===== src/rtl/shifter_pipe.sv =====
// shifter_pipe: pipelined ARM operand-2 barrel shifter with
// carry-out generation and valid/ready flow control.
module shifter_pipe #(
    parameter int WIDTH       = 32,
    parameter int PIPE_STAGES = 2,
    parameter int IMM_W       = 8
) (
    input  logic                       clk,
    input  logic                       reset,
    input  logic                       in_valid,
    output logic                       in_ready,
    input  logic [WIDTH-1:0]           in_data,
    input  logic                       in_carry,
    input  logic                       in_imm_op,
    input  logic [IMM_W-1:0]           in_imm,
    input  logic [3:0]                 in_rot,
    input  logic [1:0]                 in_type,
    input  logic                       in_reg_amt,
    input  logic [$clog2(WIDTH)-1:0]   in_amt_imm,
    input  logic [7:0]                 in_amt_reg,
    output logic                       out_valid,
    input  logic                       out_ready,
    output logic [WIDTH-1:0]           out_data,
    output logic                       out_carry
);
    localparam int AW = $clog2(WIDTH);
    localparam int YW = WIDTH + 1;

    typedef enum logic [1:0] {F_ZERO, F_SIGN, F_ROT, F_CIN} fill_e;
    typedef enum logic [1:0] {O_NONE, O_ZERO, O_SIGN} ovr_e;
    typedef enum logic [2:0] {
        C_IN, C_SHIFT, C_ZERO, C_DMSB, C_DLSB, C_RMSB
    } csel_e;

    typedef struct packed {
        logic [WIDTH-1:0] src;
        logic [AW-1:0]    amt;
        logic             left;
        fill_e            fill;
        logic             cin;
        ovr_e             ovr;
        csel_e            csel;
    } dec_t;

    function automatic logic [WIDTH-1:0] rev(input logic [WIDTH-1:0] v);
        logic [WIDTH-1:0] o;
        for (int i = 0; i < WIDTH; i++) o[i] = v[WIDTH-1-i];
        return o;
    endfunction

    dec_t       dec;
    logic [8:0] r9;
    logic [7:0] rot2;

    assign r9   = {1'b0, in_amt_reg};
    assign rot2 = {3'b000, in_rot, 1'b0};

    // Decode: effective amount, fill mode, overrides and carry source
    always_comb begin
        dec.src  = in_data;
        dec.amt  = in_amt_imm;
        dec.left = 1'b0;
        dec.fill = F_ZERO;
        dec.cin  = in_carry;
        dec.ovr  = O_NONE;
        dec.csel = C_SHIFT;
        if (in_imm_op) begin
            dec.src  = WIDTH'(in_imm);
            dec.amt  = rot2[AW-1:0];
            dec.fill = F_ROT;
            dec.csel = (in_rot == 4'd0) ? C_IN : C_RMSB;
        end else if (!in_reg_amt) begin
            unique case (in_type)
                2'b00: begin
                    dec.left = 1'b1;
                    if (in_amt_imm == '0) dec.csel = C_IN;
                end
                2'b01: begin
                    if (in_amt_imm == '0) begin
                        dec.ovr  = O_ZERO;
                        dec.csel = C_DMSB;
                    end
                end
                2'b10: begin
                    dec.fill = F_SIGN;
                    if (in_amt_imm == '0) begin
                        dec.ovr  = O_SIGN;
                        dec.csel = C_DMSB;
                    end
                end
                default: begin
                    dec.fill = F_ROT;
                    if (in_amt_imm == '0) begin
                        dec.fill = F_CIN;
                        dec.amt  = AW'(1);
                    end
                end
            endcase
        end else begin
            dec.amt = in_amt_reg[AW-1:0];
            if (in_amt_reg == 8'd0) begin
                dec.csel = C_IN;
            end else begin
                unique case (in_type)
                    2'b00: begin
                        dec.left = 1'b1;
                        if (r9 == 9'(WIDTH)) begin
                            dec.ovr  = O_ZERO;
                            dec.csel = C_DLSB;
                        end else if (r9 > 9'(WIDTH)) begin
                            dec.ovr  = O_ZERO;
                            dec.csel = C_ZERO;
                        end
                    end
                    2'b01: begin
                        if (r9 == 9'(WIDTH)) begin
                            dec.ovr  = O_ZERO;
                            dec.csel = C_DMSB;
                        end else if (r9 > 9'(WIDTH)) begin
                            dec.ovr  = O_ZERO;
                            dec.csel = C_ZERO;
                        end
                    end
                    2'b10: begin
                        dec.fill = F_SIGN;
                        if (r9 >= 9'(WIDTH)) begin
                            dec.ovr  = O_SIGN;
                            dec.csel = C_DMSB;
                        end
                    end
                    default: begin
                        dec.fill = F_ROT;
                        if (in_amt_reg[AW-1:0] == '0) dec.csel = C_DMSB;
                    end
                endcase
            end
        end
    end

    dec_t             st;
    logic             st_v;
    logic             s2_en;
    logic [WIDTH-1:0] opnd;
    logic [WIDTH-1:0] fillv;
    logic [WIDTH-1:0] sres;
    logic [WIDTH-1:0] res;
    logic [YW-1:0]    y;
    logic             carry;

    assign s2_en = !out_valid || out_ready;

    generate
        if (PIPE_STAGES == 2) begin : g_two
            dec_t s1_q;
            logic s1_v;

            assign in_ready = !reset && (!s1_v || s2_en);
            assign st       = s1_q;
            assign st_v     = s1_v;

            always_ff @(posedge clk) begin
                if (reset) begin
                    s1_v <= 1'b0;
                    s1_q <= '0;
                end else if (!s1_v || s2_en) begin
                    s1_v <= in_valid;
                    if (in_valid) s1_q <= dec;
                end
            end
        end else begin : g_one
            assign in_ready = !reset && s2_en;
            assign st       = dec;
            assign st_v     = in_valid;
        end
    endgenerate

    // One right-shifter serves every type; LSL runs it on the
    // bit-reversed operand, and the extra LSB catches the carry.
    always_comb begin
        opnd = st.left ? rev(st.src) : st.src;
        unique case (st.fill)
            F_ZERO:  fillv = '0;
            F_SIGN:  fillv = {WIDTH{st.src[WIDTH-1]}};
            F_ROT:   fillv = opnd;
            default: fillv = {WIDTH{st.cin}};
        endcase
        y    = YW'({fillv, opnd, 1'b0} >> st.amt);
        sres = y[WIDTH:1];
        res  = st.left ? rev(sres) : sres;
        case (st.ovr)
            O_ZERO:  res = '0;
            O_SIGN:  res = {WIDTH{st.src[WIDTH-1]}};
            default: ;
        endcase
        unique case (st.csel)
            C_IN:    carry = st.cin;
            C_SHIFT: carry = y[0];
            C_ZERO:  carry = 1'b0;
            C_DMSB:  carry = st.src[WIDTH-1];
            C_DLSB:  carry = st.src[0];
            default: carry = res[WIDTH-1];
        endcase
    end

    always_ff @(posedge clk) begin
        if (reset) begin
            out_valid <= 1'b0;
            out_data  <= '0;
            out_carry <= 1'b0;
        end else if (s2_en) begin
            out_valid <= st_v;
            if (st_v) begin
                out_data  <= res;
                out_carry <= carry;
            end
        end
    end
endmodule


===== config.mk =====
export PLATFORM = ihp-sg13g2
export DESIGN_NAME = shifter_pipe
export DESIGN_NICKNAME = d
export VERILOG_FILES = /design/src/rtl/shifter_pipe.sv
export SDC_FILE = /design/constraint.sdc
export NUM_CORES = 1
export LEC_CHECK = 0
export BUFFER_PORTS_ARGS = -buffer_cell sg13g2_buf_4
export CORE_AREA = 22 22 191 194
export CTS_CLUSTER_DIAMETER = 80
export CTS_CLUSTER_SIZE = 4
export DETAILED_ROUTE_END_ITERATION = 16
export DIE_AREA = 0 0 213 216
export HOLD_SLACK_MARGIN = 0.06
export PLACE_DENSITY = 0.79
export SYNTH_ARGS = -nofsm -noshare
export SYNTH_HDL_FRONTEND = slang
export SYNTH_SLANG_ARGS = --single-unit

===== constraint.sdc =====
create_clock -name clk -period 2.43 [get_ports clk]
set_clock_uncertainty 0.15 [all_clocks]
set_input_delay 0.6075 -clock clk [delete_from_list [all_inputs] [get_ports clk]]
set_output_delay 0.6075 -clock clk [all_outputs]
set_load 0.02 [all_outputs]

* Word level (Yosys, flattened, before mapping)
Index checks and enable logic that the tools add are counted.
W data, S select, Z words.
** Word-level totals
- Memories kept :: 0
- Input bits :: 66
- Register bits :: 81
- Bits in writable memories :: 0
- Latch bits :: 0
- Memory bits (read-only) :: 0
- Output and inout port bits :: 35
** Cells by class
- Multipliers :: 0
- Shift operators :: 1
- Equality and inequality tests :: 11
- $lt $le $gt $ge :: 2
- Div/mod/pow operators :: 0
- Bitwise operators :: 0
- Reductions and logical operators :: 17
- Multiplexer cells :: 35
- Add/subtract/negate cells :: 0
** Operator list (count)
- $mux W32 :: 3
- $pmux W32 S3 :: 1
- $shr A65 B5 Y33 :: 1
- $pmux W32 S2 :: 1
- $mux W5 :: 8
- $pmux W3 S3 :: 2
- $mux W3 :: 4
- $pmux W2 S2 :: 3
- $logic_not A5 Y1 :: 2
- $eq A8 B6 Y1 const B :: 1
- $ge A8 B6 Y1 const B :: 1
- $gt A8 B6 Y1 const B :: 1
- $logic_not A8 Y1 :: 1
- $mux W2 :: 4
- $mux W4 :: 2
- $mux W8 :: 1
- $eq A2 B1 Y1 const B :: 3
- $eq A2 B2 Y1 const B :: 3
- $eq A3 B2 Y1 const B :: 2
- $pmux W2 S3 :: 1
- $pmux W1 S5 :: 1
- $logic_not A2 Y1 :: 2
- $logic_not A4 Y1 :: 1
- $mux W1 :: 4
- other kinds (9) :: 13

* Longest topological paths before layout
Gate-level depths: netlist of the first run.
- Word-level depth :: 7
- Depth in mapped cells :: 12

* Worst setup path after synthesis of the first run
Ideal clock, no wire load.
- Path type :: in2out
- From :: in reset
- To :: out in_ready
- Path buffers :: 2
- Stages :: 4
- Slack :: 507 ps
- Data required time :: 1673 ps
- Arrival :: 1165 ps
- Path through :: buf_1 -> inv_1 -> buf_1 -> and2_1
** On the way
- Cells in the longest elaborated chain, start to end :: 2
** Ends and longest elaborated chain
- start: declaration :: line 9 : input logic reset,
- $logic_not A1 Y1 :: line 157 : assign in_ready = !reset && (!s1_v || s2_en);
- $logic_and A1 B1 Y1 :: line 157
- end: declaration :: line 11 : output logic in_ready,
No other way between the ends.

* Final worst setup path of the first run
- From :: reg g_two.s1_q[10] (netlist bit)
- To :: reg out_data[8]
** On the way
- Cells in the longest elaborated chain, start to end :: 3
** Ends and longest elaborated chain
- start: declaration :: line 154 : dec_t s1_q;
- start signal: assignment :: line 164 : s1_q <= '0;
- start signal: assignment :: line 167 : if (in_valid) s1_q <= dec;
- $shr A65 B5 Y33 :: line 187 : y = YW'({fillv, opnd, 1'b0} >> st.amt);
- $mux W32 :: line 189 : res = st.left ? rev(sres) : sres;
- $pmux W32 S2 :: line 190 : case (st.ovr)
- end signal: assignment :: line 213 : out_data <= res;
- end: declaration :: line 23 : output logic [WIDTH-1:0] out_data,
No other way between the ends.
A chain may end at the register's enable or synchronous reset.

==> results_dict.tcl, run 1 <==
set metrics [dict create \
    yosysTopAreaCellShare_pct 28.3 \
    cts.sinks 81 \
    die_h_um 216 \
    routed-wl-metal4_um 2340 \
    r2r_start "g_two.s1_q[10]" \
    leakagePower_nw 841 \
    slowest_delay_ps 300 \
    tap_cells 0 \
    first_iter_violations 585 \
    tightestPinTransition_ps 326 \
    post_cts_resized 0 \
    wl_per_cell_um 28.8 \
    chipWidth_um 213 \
    worstSkewPairLatency_ps 300 \
    grt-ovfl-total 0 \
    cts_setup_buffers 0 \
    hold_viol_final 0 \
    nFillCells 1565 \
    slowest_stage "dfrbpq_1" \
    place.gp.congestion 0.594 \
    fin_setup_tns_ps 0 \
    rsz0062_at_grt "no" \
    fmax_mhz 470 \
    wl_um 33400 \
    hold-worst-slack_ps 174 \
    violations "max-fanout violations" \
    area_growth_pct 19.1 \
    min_delay_path_depth 2 \
    drv_slew 0 \
    wl_metal2_um 16100 \
    synth_cells 930 \
    drc 0 \
    synthesis.area_sq_mm 0.0140 \
    cts_hold_buf 0 \
    synth.distinct_cells 39 \
    io_buffers 100 \
    critPathMostFrequentCell "nand3_1" \
    drv_fanout 1 \
    dp_hpwl_um 27100 \
    min_path_type "flip-flop to flip-flop" \
    powerDensity_mw_per_mm2 255 \
    cts-root-buf "buf_8" \
    clkTransAtPathRegs_ps 30 \
    grt_max_degree 17 \
    multi_input_area_sq_mm 0.00881 \
    setup_violations 0 \
    synthTopCellsByArea "dfrbpq_1 (28%), mux4_1 (14%), mux2_1 (9.8%)" \
    crit_path_end_kind "flip-flop" \
    r2r_setup_slack_ps 300 \
    grt_pass1_wl_um 52400 \
    crit_type "flip-flop to flip-flop" \
    p_sw_uw 952 \
    crit_fanout 6 \
    drv_cap 0 \
    grt_usage_pct 9.68 \
    cts_tree "done" \
    syn_avg_cell_area_sq_um 15.1 \
    min_from "g_two.s1_v" \
    layout-drive-gt1-share_pct 12.0 \
    startpoint_type "flip-flop" \
    rows 45 \
    ys_seq_area_share_pct 28.3 \
    yosys.area.top_type "dfrbpq_1" \
    grt_pass1_vias 7828 \
    status "complete, but fails checks" \
    synth_flop_cell "dfrbpq_1" \
    core_area_sq_mm 0.0287 \
    p_seq_share_pct 46.1 \
    n_antenna_cell 0 \
    crit_path_cell_trace "buf_1 -> buf_1 -> mux4_1 -> mux2_1 -> nand3_1 -> nand3_1 -> a21o_1 -> mux2_1 -> nand3_1 -> nand3_1" \
    hold_end "out_valid" \
    seq_area_sq_mm 0.00397 \
    yosysWarningCount 1 \
    required_ps 2460 \
    ant_nets 0 \
    clockPowerShare_pct 34.6 \
    fin_crit_ps 2130 \
    swShare_pct 22.4 \
    timing.final.crit_share_pct 87.5 \
    worstRegToRegCells 10 \
    via_per_inst 6.72 \
    clockBufferDepth 2 \
    nets 1213 \
    start_util_pct 48.9 \
    route.vias.total 7795 \
    ir_drop_mv 11.4 \
    reg2reg_to "out_data[8]" \
    wl_metal3_um 14900 \
    first_pass_iters 4 \
    intPower_mw 3.30 \
    cts_buffers 17 \
    htreeDepth 4 \
    antenna_found_initial 0 \
    relSlewSlack_pct 87.0 \
    dieArea_sq_mm 0.0460 \
    cp.arrival_ps 2160 \
    ys_seq_elements 81 \
    p_comb_share_pct 19.3 \
    path_delay_family "multiplexers" \
    io_pins 101 \
    crit_buf_inv 2 \
]
synthesized netlist by cell type, drive strengths merged, types with 29 or more instances:
cell type    n
nor2       104
buf         97
a21oi       92
nand2       88
dfrbpq      81
mux2        79
o21ai       70
nand3       59
mux4        51
a221oi      32
inv         29
nor3        29
cell type report:
class / count / area share [%]
Clock buffer: 17 / 4.49
Clock inverter: 15 / 0.489
Inverter: 29 / 1.01
Multi-Input combinational cell: 722 / 52.8
Sequential cell: 81 / 23.8
Tie cell: 81 / 3.52
Timing Repair Buffer: 215 / 13.9
power groups by stage:
stage,logic (mW),clock network (mW),registers (mW)
finish,0.821,1.47,1.96
global placement,0.791,0,1.97
CTS,0.813,1.50,1.96
global route,0.888,1.56,1.97
detailed placement,0.808,0,1.97
floorplan,0.551,0,1.98
worst max path at each step:
| stage | from | end | slack [ps] | cells past startpoint |
|---|---|---|---|---|
| after floorplan | reset | in_ready | 510 | 4 |
| after global placement | out_ready | out_data[25] | 350 | 8 |
| after detailed placement | out_ready | out_data[28] | 330 | 8 |
| after CTS | g_two.s1_q[10] | out_data[25] | 340 | 10 |
| after global routing | g_two.s1_q[8] | out_data[10] | 160 | 11 |
| final | g_two.s1_q[10] | out_data[8] | 300 | 10 |
worst register-to-register path: stages, from the launching register on:
cell and delay (ps):
dfrbpq_1 300, buf_1 230, buf_1 230, mux4_1 200, mux2_1 180, nand3_1 70, nand3_1 170, a21o_1 160
mux2_1 170, nand3_1 70, nand3_1 80
cells in the final DEF, fill, tap and decap left out, types with 17 or more instances in the layout:
master / Yosys / layout
and2_1: 17 / 17
nor2_1: 102 / 102
nor3_1: 27 / 27
mux4_1: 51 / 51
buf_4: 6 / 101
nand2_1: 87 / 87
a21oi_1: 91 / 91
mux2_1: 76 / 76
nand3_1: 59 / 59
dfrbpq_1: 81 / 81
inv_1: 27 / 42
a221oi_1: 32 / 32
tiehi: 1 / 81
buf_1: 61 / 105
o21ai_1: 70 / 70
a22oi_1: 26 / 26
routing by layer:
metal / track usage (%) / share of wire [%] / vias up
Metal1: - / - / 3885
Metal2: 23.2 / 48 / 3575
Metal3: 15.5 / 45 / 323
Metal4: 0.883 / 7.0 / 12
Metal5: 0 / 0.20 / -
through the flow:
step | std cells | cell area [sq um] | power (mW) | setup slack (ps) | utilization (%)
final | 1160 | 16700 | 4.25 | 303 | 58.2
after global placement | 1126 | 15800 | 2.76 | 350 | 55.3
after floorplan | 1010 | 14600 | 2.53 | 507 | -
after CTS | 1160 | 16700 | 4.27 | 340 | 58.2
after detailed placement | 1128 | 15900 | 2.78 | 329 | 55.3
after global routing | 1160 | 16700 | 4.41 | 159 | 58.2
kinds of logic (layout without fill, tap and decap cells):
family | after synthesis | in the layout | share of synthesized area, %
AOI/OAI and AO/OA | 226 | 226 | 16.4
xor gates and xnor gates | 3 | 3 | 0.311
buffers and inverters | 126 | 276 | 8.79
DFF | 81 | 81 | 28.3
muxes | 130 | 130 | 24.1
other | 1 | 81 | 0.0518
and+or+nand+nor | 363 | 363 | 22.0
state kept, by name (all words and copies together), names as in the netlist:
| signal | cells |
|---|---|
| out_valid | 1 |
| out_carry | 1 |
| out_data | 32 |
| g_two.s1_v | 1 |
| g_two.s1_q | 46 |
No activity file was read; power rests on OpenSTA's default activity.
==> run 2: changes to the inputs <==
--- a/config.mk
+++ b/config.mk
@@ -5,12 +5,13 @@
 export SDC_FILE = /design/constraint.sdc
 export NUM_CORES = 1
 export LEC_CHECK = 0
+export ABC_AREA = 1
 export BUFFER_PORTS_ARGS = -buffer_cell sg13g2_buf_4
-export CORE_AREA = 22 22 191 194
+export CORE_AREA = 22 22 195 198
 export CTS_CLUSTER_DIAMETER = 80
 export CTS_CLUSTER_SIZE = 4
 export DETAILED_ROUTE_END_ITERATION = 16
-export DIE_AREA = 0 0 213 216
+export DIE_AREA = 0 0 217 220
 export HOLD_SLACK_MARGIN = 0.06
 export PLACE_DENSITY = 0.79
 export SYNTH_ARGS = -nofsm -noshare
==> run 2 against run 1 <==
The run still ends with max-fanout violations unresolved. Non-clock buffer count grew 43. Critical endpoint is now out_data[9]. Core utilization shrank 0.35 points. Fmax grew 5.0%. Count of clock-buffer cells in the layout is the same. Cell count grew 33%. Die area grew 3.8%. Via count grew 25%.
==> results_dict.tcl, run 2 <==
set metrics [dict create \
    slowest_stage "dfrbpq_1" \
    synth_cells 1285 \
    post_cts_resized 0 \
    final_common_cell "nand3_1" \
    fmax_mhz 494 \
    violations "max-fanout violations" \
    crit_path_end_kind "flip-flop" \
    cp.arrival_ps 2050 \
    drc 0 \
    yosysTopAreaCellShare_pct 27.0 \
    yosysWarningCount 1 \
    antenna_found_initial 0 \
    cts-root-buf "buf_8" \
    route.vias.total 9706 \
    critPathMostFrequentCell "nand3_1" \
    drv_fanout 1 \
    crit_fanout 8 \
    path_delay_family "simple AND/OR/NAND/NOR gates" \
    synthTopCellsByArea "dfrbpq_1 (27%), nand3_1 (22%), nand2_1 (13%)" \
    post_dp_cell_area_sq_mm 0.0166 \
    cts_buffers 17 \
    first_pass_iters 5 \
    n_antenna_cell 0 \
    timing.final.crit_share_pct 83.4 \
    setup_violations 0 \
    die_h_um 220 \
    wl_um 36900 \
    fin_crit_ps 2030 \
    largestRegisters "g_two.s1_q x46, out_data x32" \
    rows 46 \
    nFillCells 1771 \
    worstSkewPairLatency_ps 300 \
    dieArea_sq_mm 0.0477 \
    drv_slew 0 \
    startpoint_type "flip-flop" \
    synthesis.area_sq_mm 0.0147 \
    tightestPinTransition_ps 395 \
    fin_setup_tns_ps 0 \
    tap_cells 0 \
    yosys.area.top_type "dfrbpq_1" \
    ant_nets 0 \
    io_buffers 100 \
    leakagePower_nw 871 \
    ys_seq_elements 81 \
    ys_seq_area_share_pct 27.0 \
    cts_hold_buf 0 \
    grt_max_degree 17 \
    layout_common_cells "nand3_1 (363), nand2_1 (266), buf_1 (156), buf_4 (100), o21ai_1 (99)" \
    area_growth_pct 18.3 \
    synth.distinct_cells 32 \
    power.total_mw 4.44 \
    synth_mux_area_share_pct 0.617 \
    place.gp.congestion 0.573 \
    yosys-top-cells-count "nand3_1 (363), nand2_1 (266), o21ai_1 (99), a21oi_1 (95), dfrbpq_1 (81)" \
    synth-xor-area-share_pct 0.0987 \
    hold_viol_final 0 \
    crit_buf_inv 2 \
    powerDensity_mw_per_mm2 255 \
    grt_pass1_wl_um 58400 \
    grt_pass1_vias 9270 \
    grt-ovfl-total 0 \
    ir_drop_mv 6.43 \
    synth_flop_cell "dfrbpq_1" \
    clkTransAtPathRegs_ps 30 \
    design_area_sq_mm 0.0174 \
    dp_hpwl_um 31200 \
    core_area_sq_mm 0.0300 \
    via_per_inst 6.30 \
    nets 1594 \
    status "complete, but fails checks" \
    synth_comb_area_leader "simple AND/OR/NAND/NOR gates" \
    yosysMostFrequentCell "nand3_1" \
    r2r_setup_slack_ps 400 \
    min_path_type "flip-flop to flip-flop" \
    drv_cap 0 \
    top_register "g_two.s1_q" \
    io_pins 101 \
    synth-compound-area-share_pct 16.4 \
    htreeDepth 4 \
    grt_usage_pct 10.3 \
    cts.sinks 81 \
    crit_path_cell_trace "buf_2 -> buf_1 -> nand2_1 -> o21ai_1 -> nand2_1 -> nand3_1 -> nand3_1 -> nand3_1 -> o21ai_1 -> a21oi_1 -> nand2_1 -> nand3_1 -> nand3_1 -> a21oi_1" \
    required_ps 2460 \
    chipWidth_um 217 \
    first_iter_violations 700 \
    layout-drive-gt1-share_pct 10.4 \
    clockBufferDepth 2 \
    cts_setup_buffers 0 \
    largest_register_ffs 46 \
    rsz0062_at_grt "no" \
    slowest_delay_ps 240 \
    cts_tree "done" \
    relSlewSlack_pct 84.3 \
    wl_per_cell_um 24.0 \
    start_util_pct 48.9 \
    syn_avg_cell_area_sq_um 11.4 \
    synthSimpleGateAreaFrac_pct 44.5 \
    crit_type "flip-flop to flip-flop" \
]
[run 2: changes by cell type in the layout (fill, tap and decap cells not counted), sizes merged, moves of 29 or more]
cell | before | now
buf | 232 | 275
mux2 | 79 | 5
mux4 | 51 | 0
nand2 | 88 | 284
o21ai | 70 | 99
nand3 | 59 | 363
[run 2: final cells by class]
type | count | area, sq um | area share [%]
Sequential cell | 81 | 3970 | 22.8
Multi-Input combinational cell | 1033 | 9060 | 52.1
Clock buffer | 17 | 749 | 4.31
Clock inverter | 15 | 81.6 | 0.469
Tie cell | 81 | 588 | 3.38
Inverter | 56 | 327 | 1.88
Timing Repair Buffer | 258 | 2620 | 15.0
[run 2: kinds of logic after synthesis]
family | Yosys count
simple gates | 780
compound gates | 247
buf+inv | 170
flops | 81
mux | 5
xor+xnor | 1
other cells | 1
[run 2: worst paths after layout]
check                      from           to  depth (start not counted)
hold reg to reg      g_two.s1_v    out_valid                          2
setup reg to reg  g_two.s1_q[8]  out_data[9]                         14
hold / removal       g_two.s1_v    out_valid                          2
setup / recovery  g_two.s1_q[8]  out_data[9]                         14
[run 2: power breakdown]
part / total, mW / switching [mW] / internal [mW]
sequential: 1.95 / 0.0441 / 1.90
combinational: 1.03 / 0.642 / 0.383
clock: 1.46 / 0.460 / 1.00
total: 4.44 / 1.15 / 3.29
[run 2: metal layers]
metal   up-vias  wire length (um)  share of wire [%]  GRT usage (%)
Metal1     4889                 -                  -              -
Metal2     4389             18200                 49           26.3
Metal3      424             16400                 44           16.1
Metal4        4              2350                6.4          0.206
Metal5        -                42               0.11              0
[run 2: per-stage QoR]
| stage | utilization, % | hold slack, ps | setup slack (ps) | std cells |
|---|---|---|---|---|
| finish | 57.9 | 157 | 404 | 1541 |
| global route | 57.9 | 188 | 156 | 1541 |
| CTS | 57.9 | 162 | 438 | 1541 |
| detailed placement | 55.1 | 152 | 406 | 1509 |
| global placement | 55.1 | 144 | 434 | 1509 |
| floorplan | - | 134 | 543 | 1365 |
[run 2: tightest hold or removal path: cells and delay by family (launching register included)]
family / cells / cell delay [ps]
flops: 1 / 170
compound gates: 1 / 60
buf+inv: 1 / 40
==> run 3: changes to the inputs <==
--- a/config.mk
+++ b/config.mk
@@ -13,7 +13,7 @@
 export DETAILED_ROUTE_END_ITERATION = 16
 export DIE_AREA = 0 0 217 220
 export HOLD_SLACK_MARGIN = 0.06
-export PLACE_DENSITY = 0.79
+export PLACE_DENSITY = 0.82
 export SYNTH_ARGS = -nofsm -noshare
 export SYNTH_HDL_FRONTEND = slang
 export SYNTH_SLANG_ARGS = --single-unit
==> constraint.sdc (replaced) <==
create_clock -name clk -period 1.64 [get_ports clk]
set_clock_uncertainty 0.15 [all_clocks]
set_input_delay 0.41 -clock clk [delete_from_list [all_inputs] [get_ports clk]]
set_output_delay 0.41 -clock clk [all_outputs]
set_load 0.02 [all_outputs]
==> run 3 against run 2 <==
The flow finishes with violations (max-fanout violations, negative setup slack). Register-to-register slack got worse by 690 ps. Combinational power up 83%. Global-route usage up 1.3 points. Clock power rose by 49%. Die area stayed put. First-iteration DRC count grew 50%. Wire length is 16% higher. Critical path type unchanged. Largest cell class unchanged.
==> results_dict.tcl, run 3 (same netlist as run 2, synthesis figures left out) <==
set metrics [dict create \
    leakagePower_nw 771 \
    drv_slew 0 \
    nets 1810 \
    clkTransAtPathRegs_ps 30 \
    cts_tree "done" \
    hold-worst-slack_ps 108 \
    rsz0062_at_grt "yes" \
    nFillCells 1519 \
    worstSkewPairLatency_ps 300 \
    wl_metal3_um 17300 \
    rows 46 \
    hold_viol_final 0 \
    fin_crit_ps 1920 \
    top_register "g_two.s1_q" \
    route.vias.total 10981 \
    grt_pass1_vias 10109 \
    grt_usage_pct 11.6 \
    seq_area_sq_mm 0.00397 \
    die_h_um 220 \
    final_core_util_pct 67.1 \
    n_antenna_cell 0 \
    grt_pass1_wl_um 65400 \
    place.gp.congestion 0.591 \
    crit_fanout 4 \
    cts-root-buf "buf_8" \
    r2r_setup_slack_ps -280 \
    final_common_cell "nand3_1" \
    crit_type "flip-flop to flip-flop" \
    ir_drop_mv 9.26 \
    first_pass_iters 5 \
    pre_cts_slack_ps -254 \
    power.total_mw 6.94 \
    status "complete, but fails checks" \
    start_util_pct 48.9 \
    required_ps 1680 \
    drv_cap 0 \
    cts_buffers 17 \
    drv_fanout 1 \
    wl_metal2_um 20500 \
    largest_register_ffs 46 \
    layout_setup_ws_ps -281 \
    fmax_mhz 521 \
    drc 0 \
    clockBufferDepth 2 \
    layout-drive-gt1-share_pct 19.4 \
    first_iter_violations 1048 \
    violations "max-fanout violations, negative setup slack" \
    core_area_sq_mm 0.0300 \
    area_growth_pct 37.2 \
    min_path_type "primary input to flip-flop" \
    fin_setup_tns_ps -7100 \
    io_pins 101 \
    grt-ovfl-total 0 \
    antenna_found_initial 0 \
    tightestPinTransition_ps 307 \
    setup_violations 33 \
    timing.final.crit_share_pct 117 \
    crit_path_end_kind "flip-flop" \
    tap_cells 0 \
    wl_per_cell_um 24.3 \
    cts.sinks 81 \
    multi_input_area_sq_mm 0.00938 \
    dp_hpwl_um 33600 \
    largestRegisters "g_two.s1_q x46, out_data x32" \
    wl_um 42700 \
    dieArea_sq_mm 0.0477 \
    io_buffers 100 \
    layout_common_cells "nand3_1 (363), buf_1 (279), nand2_1 (203), buf_4 (110), o21ai_1 (99)" \
    ant_nets 0 \
    startpoint_type "flip-flop" \
    htreeDepth 4 \
    cts_hold_buf 0 \
    grt_max_degree 17 \
    chipWidth_um 217 \
    routed-wl-metal4_um 4650 \
    relSlewSlack_pct 87.7 \
    cp.arrival_ps 1970 \
    via_per_inst 6.25 \
    powerDensity_mw_per_mm2 344 \
]
run 3: changes by cell type in the layout (fill, tap and decap cells not counted), sizes merged:
cell	delta
buf	+216
run 3: critical path, stage by stage (launching register included):
cell      delay [ps]
dfrbpq_2         200
buf_1             90
buf_8             80
buf_2             90
nand2_1           60
nand2_2           80
nand2_2           50
nand3_1          110
nand3_1           70
o21ai_1           90
buf_1             90
o21ai_1          190
nand2_2           90
nand2_1           60
nand2_2           50
a21oi_1           90
nor2_2            50
nor2_1            70
nor2_2            40
run 3: power by group:
| part | switching [mW] | internal, mW | total, mW |
|---|---|---|---|
| sequential | 0.0624 | 2.82 | 2.88 |
| clock | 0.686 | 1.49 | 2.17 |
| combinational | 1.08 | 0.798 | 1.88 |
run 3: cell type report:
class | instances | share of cell area, %
flip-flops and latches | 81 | 19.7
multi-input cells | 1033 | 46.5
repair buffers | 474 | 25.1
inverters | 56 | 1.63
clock buffers | 17 | 3.72
clock inverters | 15 | 0.405
tie cells | 81 | 2.91
run 3: stage by stage:
| stage | instances | area, sq um |
|---|---|---|
| after detailed placement | 1685 | 18400 |
| after global routing | 1757 | 20200 |
| after global placement | 1684 | 18400 |
| final | 1757 | 20200 |
| after floorplan | 1365 | 15300 |
| after CTS | 1739 | 19900 |
run 3: path summary, 6_finish.rpt:
kind | end | startpoint | depth (start not counted)
max | out_data[6] | g_two.s1_q[8] | 18
max reg2reg | out_data[6] | g_two.s1_q[8] | 18
min reg2reg | out_valid | g_two.s1_v | 2
min | g_two.s1_q[6] | reset | 2
run 3: routing by layer:
metal / vias up / GRT usage, % / part of all wire, %
Metal4: 36 / 0.751 / 11
Metal1: 5336 / - / -
Metal3: 717 / 16.9 / 41
Metal2: 4892 / 30.7 / 48
Metal5: - / 0.0145 / 0.54
run 3: what timing repair did:
| action | 4_1_cts | 5_1_grt |
|---|---|---|
| pin swaps | 68 | 52 |
| gates resized for setup | 84 | 39 |
| endpoints found under the hold margin | 0 | 0 |
| setup buffers | 22 | 18 |
| setup endpoints to repair | 33 | 33 |
